File: config.mk
export PLATFORM = asap7
export DESIGN_NAME = imem_arbiter
export DESIGN_NICKNAME = d
export VERILOG_FILES = /design/src/rtl/imem_arbiter.sv
export SDC_FILE = /design/constraint.sdc
export NUM_CORES = 1
export LEC_CHECK = 0
export BUFFER_PORTS_ARGS = -buffer_cell BUFx2_ASAP7_75t_R
export CORE_MARGIN = 3
export CORE_UTILIZATION = 46
export CORNER = TC
export CTS_CLUSTER_DIAMETER = 8
export DETAILED_ROUTE_END_ITERATION = 8
export PLACE_DENSITY = 0.88
export SLEW_MARGIN = 10
export SYNTH_ARGS = -nofsm -noshare
export SYNTH_HDL_FRONTEND = slang
export SYNTH_SLANG_ARGS = --single-unit
File: constraint.sdc
# times in ps, capacitances in fF
create_clock -name clk -period 440 [get_ports clk]
set_input_delay 22 -clock clk [delete_from_list [all_inputs] [get_ports clk]]
set_output_delay 22 -clock clk [all_outputs]
set_load 0.5 [all_outputs]
File: src/rtl/imem_arbiter.sv
`default_nettype none
// ============================================================================
// Module   : imem_arbiter
// Purpose  : Shares a single-port synchronous instruction memory between the
//            fetch stage (reads) and the program loader (writes). Holds the
//            core while the boot image is loaded. Serves aligned fetches in
//            one access and halfword-aligned fetches in two accesses.
// Revision : 1.0 - initial release
// ============================================================================
module imem_arbiter #(
  parameter int MEM_ADDR_W = 10,
  parameter int BOOT_EN    = 1
) (
  input  logic                  clk,
  input  logic                  reset_n,
  // fetch stage
  input  logic                  fetch_req,
  input  logic [31:0]           fetch_addr,
  input  logic                  fetch_abort,
  output logic                  fetch_stall,
  output logic                  fetch_valid,
  output logic [31:0]           fetch_data,
  // program loader
  input  logic                  ld_valid,
  input  logic [31:0]           ld_addr,
  input  logic [31:0]           ld_data,
  output logic                  ld_ready,
  input  logic                  ld_done,
  // core control
  output logic                  core_hold,
  // memory port
  output logic                  mem_en,
  output logic                  mem_we,
  output logic [MEM_ADDR_W-1:0] mem_addr,
  output logic [31:0]           mem_wdata,
  input  logic [31:0]           mem_rdata,
  // status
  output logic                  err_oob
);

  typedef enum logic [1:0] {
    S_BOOT  = 2'd0,
    S_RUN   = 2'd1,
    S_SPLIT = 2'd2
  } state_t;

  localparam state_t c_RESET_STATE = (BOOT_EN != 0) ? S_BOOT : S_RUN;
  localparam logic [MEM_ADDR_W-1:0] c_IDX_ONE = {{(MEM_ADDR_W-1){1'b0}}, 1'b1};

  state_t                r_state;
  logic [MEM_ADDR_W-1:0] r_split_idx;   // word index of the first half of a split
  logic                  r_split_oob;   // that split fetch was out of range
  logic [15:0]           r_half_buf;    // low half of a split instruction
  logic                  r_fetch_valid;
  logic                  r_resp_split;  // pending response is a split assembly
  logic                  r_resp_oob;    // pending response must read as zero
  logic                  r_err_oob;

  logic [MEM_ADDR_W-1:0] w_fetch_idx;
  logic [MEM_ADDR_W-1:0] w_ld_idx;
  logic [MEM_ADDR_W-1:0] w_split_next;
  logic                  w_fetch_oob;
  logic                  w_split_wrap;
  logic                  w_run_fetch;   // fetch accepted by RUN this cycle
  logic                  w_unused;

  assign w_fetch_idx  = fetch_addr[MEM_ADDR_W+1:2];
  assign w_ld_idx     = ld_addr[MEM_ADDR_W+1:2];
  assign w_fetch_oob  = (fetch_addr[31:MEM_ADDR_W+2] != '0);
  assign w_split_next = r_split_idx + c_IDX_ONE;
  assign w_split_wrap = &r_split_idx;
  assign w_run_fetch  = (r_state == S_RUN) && !ld_valid && fetch_req;

  // Address bits that carry no meaning for a word-organised memory.
  assign w_unused = ^{fetch_addr[0], ld_addr[1:0], ld_addr[31:MEM_ADDR_W+2]};

  // Memory port steering and handshake outputs, decoded from state and inputs.
  always_comb begin
    mem_en      = 1'b0;
    mem_we      = 1'b0;
    mem_addr    = w_ld_idx;
    fetch_stall = 1'b0;
    ld_ready    = 1'b0;
    core_hold   = 1'b0;
    case (r_state)
      S_BOOT: begin
        core_hold   = 1'b1;
        fetch_stall = 1'b1;
        ld_ready    = 1'b1;
        mem_en      = ld_valid;
        mem_we      = ld_valid;
      end
      S_RUN: begin
        ld_ready = 1'b1;
        if (ld_valid) begin
          // Loader wins; a simultaneous fetch simply waits a cycle.
          mem_en      = 1'b1;
          mem_we      = 1'b1;
          fetch_stall = fetch_req;
        end else if (fetch_req) begin
          mem_en      = 1'b1;
          mem_addr    = w_fetch_idx;
          // A halfword-aligned fetch needs a second word, so hold the PC.
          fetch_stall = fetch_addr[1];
        end
      end
      S_SPLIT: begin
        // Loader is blocked here so a split fetch always completes.
        if (!fetch_abort) begin
          mem_en   = 1'b1;
          mem_addr = w_split_next;
        end
      end
      default: begin
        core_hold   = 1'b1;
        fetch_stall = 1'b1;
      end
    endcase
  end

  // Sequencer: boot/run/split state plus all registered response state.
  always_ff @(posedge clk or negedge reset_n) begin
    if (!reset_n) begin
      r_state       <= c_RESET_STATE;
      r_split_idx   <= '0;
      r_split_oob   <= 1'b0;
      r_half_buf    <= 16'h0000;
      r_fetch_valid <= 1'b0;
      r_resp_split  <= 1'b0;
      r_resp_oob    <= 1'b0;
      r_err_oob     <= 1'b0;
    end else begin
      r_fetch_valid <= 1'b0;
      r_resp_split  <= 1'b0;
      r_resp_oob    <= 1'b0;
      case (r_state)
        S_BOOT: begin
          // A write coinciding with ld_done is performed by the comb decode.
          if (ld_done) begin
            r_state <= S_RUN;
          end
        end
        S_RUN: begin
          if (w_run_fetch) begin
            if (fetch_addr[1]) begin
              r_state     <= S_SPLIT;
              r_split_idx <= w_fetch_idx;
              r_split_oob <= w_fetch_oob;
            end else begin
              r_fetch_valid <= 1'b1;
              r_resp_oob    <= w_fetch_oob;
            end
            if (w_fetch_oob) begin
              r_err_oob <= 1'b1;
            end
          end
        end
        S_SPLIT: begin
          r_state <= S_RUN;
          if (!fetch_abort) begin
            r_half_buf    <= mem_rdata[31:16];
            r_fetch_valid <= 1'b1;
            r_resp_split  <= 1'b1;
            r_resp_oob    <= r_split_oob;
            if (w_split_wrap) begin
              r_err_oob <= 1'b1;
            end
          end
        end
        default: begin
          r_state <= c_RESET_STATE;
        end
      endcase
    end
  end

  // Response assembly; a redirect in the response cycle discards the data.
  always_comb begin
    fetch_valid = r_fetch_valid && !fetch_abort;
    fetch_data  = 32'h0000_0000;
    if (fetch_valid && !r_resp_oob) begin
      fetch_data = r_resp_split ? {mem_rdata[15:0], r_half_buf} : mem_rdata;
    end
  end

  assign mem_wdata = ld_data;
  assign err_oob   = r_err_oob;

endmodule
`default_nettype wire

=== Word-level counts from Yosys, hierarchy flattened ===
Index checks and enable logic that the tools add are counted.
Widths: inputs -> output; s select.

* Flip-flop bits (word level): 33
* Input port bits: 134
* Logic and storage cells: 69

* Add/subtract/negate cells: 1
* Eq/ne operators: 8
* Multiplexer cells: 34
* Bitwise operators: 1
* Reduce and logical (&&, ||, !) cells: 17

{| class="wikitable"
|+ Operators with widths
! operator !! count
|-
| $mux 32 || 2
|-
| $mux 10 || 3
|-
| $pmux 10 s2 || 1
|-
| $reduce_bool 20->1 || 1
|-
| $mux 1 || 18
|-
| $ne 2x2->1 const B || 6
|-
| $add 10x1->10 const B || 1
|-
| $pmux 1 s2 || 5
|-
| $reduce_and 10->1 || 1
|-
| $mux 2 || 3
|-
| $pmux 2 s3 || 1
|-
| $reduce_and 3->1 || 2
|-
| $reduce_and 5->1 || 1
|-
| $logic_and 1x1->1 || 4
|-
| $reduce_or 2->1 || 2
|-
| $logic_not 1->1 || 3
|-
| $pmux 1 s3 || 1
|-
| $eq 2x1->1 const B || 1
|-
| $eq 2x2->1 const B || 1
|-
| $logic_not 2->1 || 1
|-
| $reduce_and 2->1 || 1
|-
| $reduce_bool 2->1 || 1
|-
| $not 1->1 || 1
|}

=== Depth between registers and ports, before layout ===
Gate-level depths: netlist (run 1).

* Depth after elaboration: 5
* Gate-level depth with buffers: 7
* Gate-level depth less buffers: 4

=== Worst setup path after synthesis (run 1) ===
OpenSTA, ideal clock, no wires.

* Kind: reg2out
* Start: reg r_split_idx[0]
* End: out mem_addr[9]
* Arrival: 256.5 ps
* Required time: 418.0 ps
* Path slack: 161.5 ps
* Cell stages (with the launch flop): 6
* Buffers on the path: 1
* Cell sequence: DFFASRHQNx1 BUFx6f OR5x1 OR5x1 XOR2x2 AO21x2

* Cells in the longest elaborated chain, start to end: 3

{| class="wikitable"
|+ Ends and longest elaborated chain
! what !! line !! source
|-
| from (decl) || 51 || <nowiki>logic [MEM_ADDR_W-1:0] r_split_idx;</nowiki>
|-
| from (signal assigned) || 147 || <nowiki>r_split_idx <= w_fetch_idx;</nowiki>
|-
| $add 10x1->10 || 70 || <nowiki>assign w_split_next = r_split_idx + c_IDX_ONE;</nowiki>
|-
| $mux 10 || 109 || <nowiki>if (!fetch_abort) begin</nowiki>
|-
| $pmux 10 s2 || 85 || <nowiki>case (r_state)</nowiki>
|-
| to (decl) || 34 || <nowiki>output logic [MEM_ADDR_W-1:0] mem_addr,</nowiki>
|}

Every way passes these cells.

=== Worst setup path in the final report (run 1) ===
* Start: reg r_state[1]
* End: out mem_addr[6]

* Cells in the longest elaborated chain, start to end: 2
* Elaborated cells on any way between the ends: 3
* Those cells by class: eq/ne: 2; mux: 1

{| class="wikitable"
|+ Ends and longest elaborated chain
! what !! line !! source
|-
| from (decl) || 50 || <nowiki>state_t r_state;</nowiki>
|-
| from (signal assigned) || 124 || <nowiki>r_state <= c_RESET_STATE;</nowiki>
|-
| from (signal assigned) || 171 || <nowiki>r_state <= c_RESET_STATE;</nowiki>
|-
| $eq 2x2->1 / $eq 2x1->1 (equally long branches) || 85 ||
|-
| $pmux 10 s2 (*) || 85 ||
|}

Every way passes the cells marked *; elsewhere a longest branch is shown, timed or not.

==> results.toml, run 1 <==
[run_status]
outcome = "finished, final reports clean"

[cells_and_area]
seqCellArea_um2 = 12.5
diodes = 0
mostFrequentLayoutCell = "BUFx2"
final_core_util = 0.629
fillers = 421
final_nets = 578
layout-drive-gt1-share = 0.547
final_cell_mix = "BUFx2 (161), AO21x1 (40), AND2x2 (36)"
multi_input_area_um2 = 19.8
final_cell_area_um2 = 48.4
synthToLayoutAreaGrowth_pct = 31.8

[synth]
avgSynthCellArea_um2 = 0.123
synth_cells = 299
ys.warnings.count = 1
ys_ff_latch = 33
synth-async-reset-ratio = 1.00
syn_area_um2 = 36.7
ys.flop_type = "DFFASRHQNx1"
seq_area_frac_synth = 0.340
synthDistinctLibCells = 25

[setup_path]
crit_slowest_cell = "DFFASRHQNx1"
slowest_delay_ps = 95
crit_fanout = 11
reg2reg_from = "r_state[1]"
path_buf_inv = 2
rrSetupSlack_ps = 117
reg2reg_depth = 5
arrival_ps = 356
r2r_end = "err_oob"
cp_cell_sequence = "INVx1, AND3x1, NOR2x1, AO221x1, BUFx2"
cp_top_family = "simple AND/OR/NAND/NOR gates"
required_ps = 418
end_kind = "output pin"
cp-start-kind = "register"
setup.worst_path.class = "reg2out"

[routing]
drc_errors = 0
totalWireLength_um = 1170
postRouteAntennaNets = 0
dr.pass1.iters = 3
via_per_inst = 6.54
drtIter0Drc = 74
post_drt_wl_per_cell_um = 2.30
routed-via-count = 3322

[timing]
layout_min_cycle_time_ps = 378
finalHoldViolCount = 0
maxSlewHeadroom = 0.543
final.period_utilization = 0.858
rsz0062_at_grt = "no"
finalSetupViolCount = 0
fin_setup_tns_ps = 0
drv_slew = 0
skew_ps = 4.15
clock.fmax_mhz = 2650
worst_pin_slew_ps = 146

[placement]
dpl_cell_area_um2 = 45.8
hpwl_um = 965
gp_congestion = 0.540
numPortBuffers = 127

[global_route]
grt_pass1_wl_um = 1730
grt_pass1_vias = 3092
grtUsageTotal = 0.0604
grt_overflow = 0
grt_max_degree = 41

[clock_tree]
h-tree-depth = 2
holdBufCountCts = 28
cts_root_buffer = "BUFx2"
cts_made_buffers = 5
insertion_delay_ps = 50
cts_resized = 0
cts_tree = "done"
clockBufferDepth = 2
clkTransAtPathRegs_ps = 30
post_cts.repair.setup_buffers = 0
cts.sink_count = 33

[die]
fp.dieH_um = 14.9
start_util = 0.477
die-area_um2 = 223
rows = 32
ios = 215
die_w_um = 14.9
core_region_area_um2 = 77.0

[power]
power_density_nw_per_um2 = 6390
leakagePower_uw = 0.0386
finalPower_uw = 310
ir_worst_vdd_mv = 1.91

[worst_hold_path]
hold_start = "mem_rdata[18]"
whs_path_depth = 3
worst_hold_path.endpoint = "r_half_buf[2]"
hold_class = "in2reg"

[run]
drv_cap = 0
-- Yosys cell counts (3+ instances only) --
library cell / number / area share
OR3x1: 6 / 0.014
OA21x2: 15 / 0.042
OAI21x1: 3 / 0.0095
AND3x1: 7 / 0.017
BUFx2: 50 / 0.099
XOR2x2: 5 / 0.022
NOR2x1: 18 / 0.043
OR4x1: 8 / 0.022
AO21x1: 40 / 0.095
AND2x2: 36 / 0.086
NAND2x1: 29 / 0.069
DFFASRHQNx1: 33 / 0.34
OA211x2: 17 / 0.054
OR5x1: 4 / 0.013
AO221x1: 5 / 0.020
INVx1: 10 / 0.012
-- worst max path at each step --
stage | start | end | cells past startpoint | slack (ps)
floorplan | r_split_idx[0] | mem_addr[9] | 5 | 162
global placement | r_state[1] | err_oob | 5 | 127
detailed placement | r_state[1] | err_oob | 5 | 122
CTS | r_state[0] | mem_addr[6] | 5 | 61
global route | r_state[1] | mem_addr[6] | 5 | 45
finish | r_state[1] | mem_addr[6] | 5 | 62
-- registers in the layout, summed over array words and instances (netlist names) --
signal and cells:
r_half_buf 16, r_split_idx 10, r_state 2, err_oob 1, r_fetch_valid 1, r_resp_oob 1, r_resp_split 1, r_split_oob 1
-- worst min-delay path, delay by kind of cell --
family / cells / cell delay [ps]
AO/OA/AOI/OAI: 1 / 20
buffers and inverters: 2 / 32
-- metrics by stage --
stage	setup slack [ps]	instances	hold WS, ps
after detailed placement	122	473	44.0
after floorplan	162	331	0.837
after global placement	127	473	44.0
final	62.3	508	5.65
after CTS	61.1	508	3.59
after global routing	44.6	508	3.00
-- power breakdown --
part	total (uW)	internal, uW	switching, uW	leakage (uW)
sequential	147	119	28.0	0.00611
clock	49.1	21.4	27.7	0.000648
combinational	114	71.2	42.7	0.0318
total	310	211	98.4	0.0386
-- area by class of cell --
class / instances / area share
sequential: 33 / 0.258
timing repair buffer: 159 / 0.243
multi-input combinational: 202 / 0.409
tap: 64 / 0.0385
clock buffer: 7 / 0.0126
inverter: 10 / 0.00903
tie: 33 / 0.0298
-- kinds of logic after synthesis --
group           synth area share
compound gates             0.246
simple gates               0.266
buf+inv                    0.120
other cells              0.00119
flops                      0.340
xor+xnor                  0.0262
-- per-layer routing --
metal	GRT usage	routed length [um]
M7	0	0
M4	0.0598	242
M3	0.0911	410
M2	0.115	388
M6	0.00161	1
M5	0.0376	124
(Power assumes the default switching activity.)
==> inputs of run 2 (changes only) <==
--- a/config.mk
+++ b/config.mk
@@ -7,11 +7,11 @@
 export LEC_CHECK = 0
 export BUFFER_PORTS_ARGS = -buffer_cell BUFx2_ASAP7_75t_R
 export CORE_MARGIN = 3
-export CORE_UTILIZATION = 46
+export CORE_UTILIZATION = 39
 export CORNER = TC
 export CTS_CLUSTER_DIAMETER = 8
 export DETAILED_ROUTE_END_ITERATION = 8
-export PLACE_DENSITY = 0.88
+export PLACE_DENSITY = 0.79
 export SLEW_MARGIN = 10
 export SYNTH_ARGS = -nofsm -noshare
 export SYNTH_HDL_FRONTEND = slang
==> constraint.sdc (replaced) <==
# times in ps, capacitances in fF
create_clock -name clk -period 330 [get_ports clk]
set_input_delay 16.5 -clock clk [delete_from_list [all_inputs] [get_ports clk]]
set_output_delay 16.5 -clock clk [all_outputs]
set_load 0.5 [all_outputs]
==> results.toml, run 2 (synthesis gave the netlist of run 1 again) <==
[power]
pwr-share-comb = 0.406
leakagePower_uw = 0.0419
swShare = 0.316
power.share.sequential = 0.439
ir_worst_vdd_mv = 2.21
power_density_nw_per_um2 = 8360
internal_power_uw = 294
p_switching_uw = 136
finalPower_uw = 429
p_clk_frac = 0.154

[setup_path]
crit_fanout = 6
cp-start-kind = "register"
rrSetupSlack_ps = 63
end_kind = "output pin"
required_ps = 314
arrival_ps = 312
setup.worst_path.class = "reg2out"

[routing]
routed-via-count = 3491
via_per_inst = 6.36
dr.pass1.iters = 4
drc_errors = 0
totalWireLength_um = 1180
drtIter0Drc = 120
post_drt_wl_per_cell_um = 2.15
postRouteAntennaNets = 0

[global_route]
grt_pass1_vias = 3129
grt_overflow = 0
grt_max_degree = 39
grtUsageTotal = 0.0543
grt_pass1_wl_um = 1720

[clock_tree]
cts_root_buffer = "BUFx2"
clkTransAtPathRegs_ps = 31
cts.sink_count = 33
cts_made_buffers = 5
h-tree-depth = 2
insertion_delay_ps = 51
clockBufferDepth = 2
cts_tree = "done"

[timing]
setup_ws_ps = 1.16
worst_pin_slew_ps = 149
finalHoldViolCount = 0
clock.fmax_mhz = 3040
final.period_utilization = 0.996
drv_slew = 0
maxSlewHeadroom = 0.533
rsz0062_at_grt = "yes"
layout_min_cycle_time_ps = 329
finalSetupViolCount = 0
skew_ps = 5.45

[die]
core_region_area_um2 = 91.3
fp.dieH_um = 15.7
start_util = 0.402
die-area_um2 = 247
rows = 35
die_w_um = 15.7
ios = 215

[cells_and_area]
layout-drive-gt1-share = 0.582
mostFrequentLayoutCell = "BUFx2"
fillers = 479
final_nets = 613
largest_reg_flops = 16
final_core_util = 0.562
largest_register = "r_half_buf"
top_regs = "r_half_buf x16, r_split_idx x10, r_state x2"
final_cell_mix = "BUFx2 (184), AO21x1 (40), AND2x2 (36)"
final_cell_area_um2 = 51.3
synthToLayoutAreaGrowth_pct = 39.7
instances_no_fill = 549
diodes = 0

[worst_hold_path]
hold_class = "in2async"

[placement]
post-place-ws_ps = 38.0
numPortBuffers = 127
hpwl_um = 936
dpl.cell_count = 486
dpl_cell_area_um2 = 46.6
gp_congestion = 0.528

[run]
drv_cap = 0

[run_status]
outcome = "finished, final reports clean"
[run 2: changes by cell type in the layout (fill, tap and decap cells not counted), sizes merged]
| cell | previous run | this run |
|---|---|---|
| BUF | 166 | 201 |
[run 2: power groups by stage]
stage               sequential [uW]  clock, uW  combinational [uW]
detailed placement              193          0                 157
finish                          189       66.3                 174
global route                    191       71.5                 184
CTS                             188       68.7                 170
global placement                192          0                 155
floorplan                       193          0                 120
[run 2: final timing paths]
kind                                  to           start  cells past startpoint
hold / removal                r_state[1]         reset_n                      2
min in group clk           r_half_buf[1]   mem_rdata[17]                      3
max in group asynchronous  r_half_buf[2]         reset_n                      2
hold reg to reg               r_resp_oob     r_split_oob                      2
setup / recovery             mem_addr[9]  r_split_idx[4]                      5
setup reg to reg                 err_oob  r_split_idx[4]                      5
[run 2: worst max-delay path, cell delays in order, from the launching register on]
cell	delay, ps
DFFASRHQNx1	65
OR5x1	68
OR5x1	57
XOR2x2	36
AO21x2	20
BUFx3	16
[run 2: cell type report]
type	instances	area, um^2	area share
Inverter	10	0.437	0.00852
Timing Repair Buffer	194	14.5	0.282
Multi-Input combinational cell	202	19.8	0.386
Sequential cell	33	12.5	0.244
Tie cell	33	1.44	0.0281
Tap cell	70	2.04	0.0398
Clock buffer	7	0.612	0.0119
[run 2: stage by stage]
step,hold WS (ps),setup TNS [ps]
after floorplan,-4.66,0
after detailed placement,33.0,0
after global routing,0.00178,-39.7
after global placement,33.0,0
final,2.29,0
after CTS,0.0973,-7.83
[run 2: layer usage]
| layer | vias to the layer above | GRT usage | wire (um) |
|---|---|---|---|
| M7 | - | 0 | 0 |
| M6 | 0 | 0.00319 | 2 |
| M5 | 18 | 0.0317 | 115 |
| M4 | 96 | 0.0477 | 230 |
| M3 | 257 | 0.0821 | 433 |
| M2 | 1793 | 0.109 | 400 |
| M1 | 1327 | - | - |
[run 2: what timing repair did]
item / 4_1_cts / 5_1_grt
endpoints found under the hold margin: 61 / 12
hold buffers: 40 / 12
setup buffers: 2 / 2
endpoints found under the setup margin: 10 / 7
gates resized for setup: 2 / 0
pin swaps: 3 / 2
==> inputs of run 3 (changes only) <==
--- a/config.mk
+++ b/config.mk
@@ -5,7 +5,7 @@
 export SDC_FILE = /design/constraint.sdc
 export NUM_CORES = 1
 export LEC_CHECK = 0
-export BUFFER_PORTS_ARGS = -buffer_cell BUFx2_ASAP7_75t_R
+export BUFFER_PORTS_ARGS = -buffer_cell BUFx4_ASAP7_75t_R
 export CORE_MARGIN = 3
 export CORE_UTILIZATION = 39
 export CORNER = TC
@@ -16,3 +16,4 @@
 export SYNTH_ARGS = -nofsm -noshare
 export SYNTH_HDL_FRONTEND = slang
 export SYNTH_SLANG_ARGS = --single-unit
+export TNS_END_PERCENT = 50
==> results.toml, run 3 (synthesis gave the netlist of run 1 again) <==
[run_status]
outcome = "finished, final reports clean"

[worst_hold_path]
worst_hold_path.endpoint = "r_half_buf[2]"
hold_class = "in2reg"
whs_path_depth = 3
hold_start = "mem_rdata[18]"

[die]
core_region_area_um2 = 91.3
start_util = 0.402
die_w_um = 15.7
ios = 215
fp.dieH_um = 15.7
rows = 35
die-area_um2 = 247

[setup_path]
cp-start-kind = "register"
cp_cell_sequence = "OR5x1, OR5x1, XOR2x2, AO21x2, BUFx4f"
crit_fanout = 4
slowest_delay_ps = 65
required_ps = 314
cp_top_family = "simple AND/OR/NAND/NOR gates"
arrival_ps = 310
reg2reg_depth = 5
reg2reg_from = "r_state[0]"
rrSetupSlack_ps = 62
r2r_end = "r_split_idx[3]"
path_buf_inv = 1
crit_slowest_cell = "DFFASRHQNx1"
end_kind = "output pin"
setup.worst_path.class = "reg2out"
critPathMostFrequentCell = "OR5x1"

[clock_tree]
cts.sink_count = 33
clockBufferDepth = 2
insertion_delay_ps = 51
cts_tree = "done"
clkTransAtPathRegs_ps = 30
h-tree-depth = 2
cts_made_buffers = 5
cts_root_buffer = "BUFx2"

[power]
leakagePower_uw = 0.0485
finalPower_uw = 443
power_density_nw_per_um2 = 8250
ir_worst_vdd_mv = 2.48

[timing]
clock.fmax_mhz = 3060
rsz0062_at_grt = "yes"
drv_slew = 0
finalSetupViolCount = 0
worst_pin_slew_ps = 150
final.period_utilization = 0.989
maxSlewHeadroom = 0.532
finalHoldViolCount = 0
fin_setup_tns_ps = 0
layout_min_cycle_time_ps = 326
skew_ps = 4.97

[global_route]
grt_pass1_vias = 3118
grt_max_degree = 49
grt_pass1_wl_um = 1750
grtUsageTotal = 0.0551
grt_overflow = 0

[cells_and_area]
top_regs = "r_half_buf x16, r_split_idx x10, r_state x2"
largest_register = "r_half_buf"
final_cell_area_um2 = 53.6
largest_reg_flops = 16
diodes = 0
final_core_util = 0.587
synthToLayoutAreaGrowth_pct = 46.0
mostFrequentLayoutCell = "BUFx4"
final_cell_mix = "BUFx4 (125), AO21x1 (40), AND2x2 (36)"
layout-drive-gt1-share = 0.567
instances_no_fill = 527
final_nets = 591

[routing]
drtIter0Drc = 119
drc_errors = 0
routed-via-count = 3331
totalWireLength_um = 1170
via_per_inst = 6.32
post_drt_wl_per_cell_um = 2.22
postRouteAntennaNets = 0
dr.pass1.iters = 4

[placement]
hpwl_um = 947
gp_congestion = 0.516
dpl_cell_area_um2 = 50.3
dpl.cell_count = 486
numPortBuffers = 127

[run]
drv_cap = 0
run 3: worst max-delay path by stage:
stage               slack [ps]     endpoint            from  depth (start not counted)
floorplan                   57  mem_addr[9]  r_split_idx[0]                          5
CTS                        0.1  mem_addr[6]      r_state[0]                          5
finish                       4  mem_addr[9]  r_split_idx[4]                          5
detailed placement          40  mem_addr[6]      r_state[1]                          5
global route                -8  mem_addr[9]  r_split_idx[1]                          5
global placement            44  mem_addr[4]      r_state[1]                          5
run 3: tightest hold or removal path, stage by stage:
cell	delay (ps)
BUFx2	15
BUFx4	24
AO21x1	20
run 3: per-stage QoR:
step / setup slack (ps) / hold WS (ps)
after floorplan: 57.0 / -4.66
after global placement: 43.8 / 33.0
after detailed placement: 39.8 / 33.0
after CTS: 0.0951 / 4.40
after global routing: -7.66 / 1.88
final: 3.50 / 6.64
run 3: layer usage:
layer | track usage | wire (um)
M7 | 0 | 0
M6 | 0.00319 | 2
M5 | 0.0288 | 107
M4 | 0.0501 | 231
M3 | 0.0825 | 423
M2 | 0.113 | 404
run 3: power breakdown:
part	switching (uW)	internal [uW]	leakage (uW)
clock network	37.8	28.5	0.000648
logic	67.1	121	0.0417
registers	30.6	158	0.00611
run 3: timing repair:
| action | CTS | global route |
|---|---|---|
| setup buffers | 4 | 1 |
| pin swaps | 3 | 2 |
| setup endpoints to repair | 10 | 10 |
| hold endpoints to repair | 60 | 0 |
| resized for setup | 2 | 4 |
| hold buffers | 29 | 0 |
run 3: area by class of cell:
cell class,count,area (um^2)
fillers,486,37.7
multi-input cells,202,20.0
repair buffers,172,16.6
flip-flops and latches,33,12.5
well taps,70,2.04
tie cells,33,1.44
clock buffers,7,0.612
inverters,10,0.437
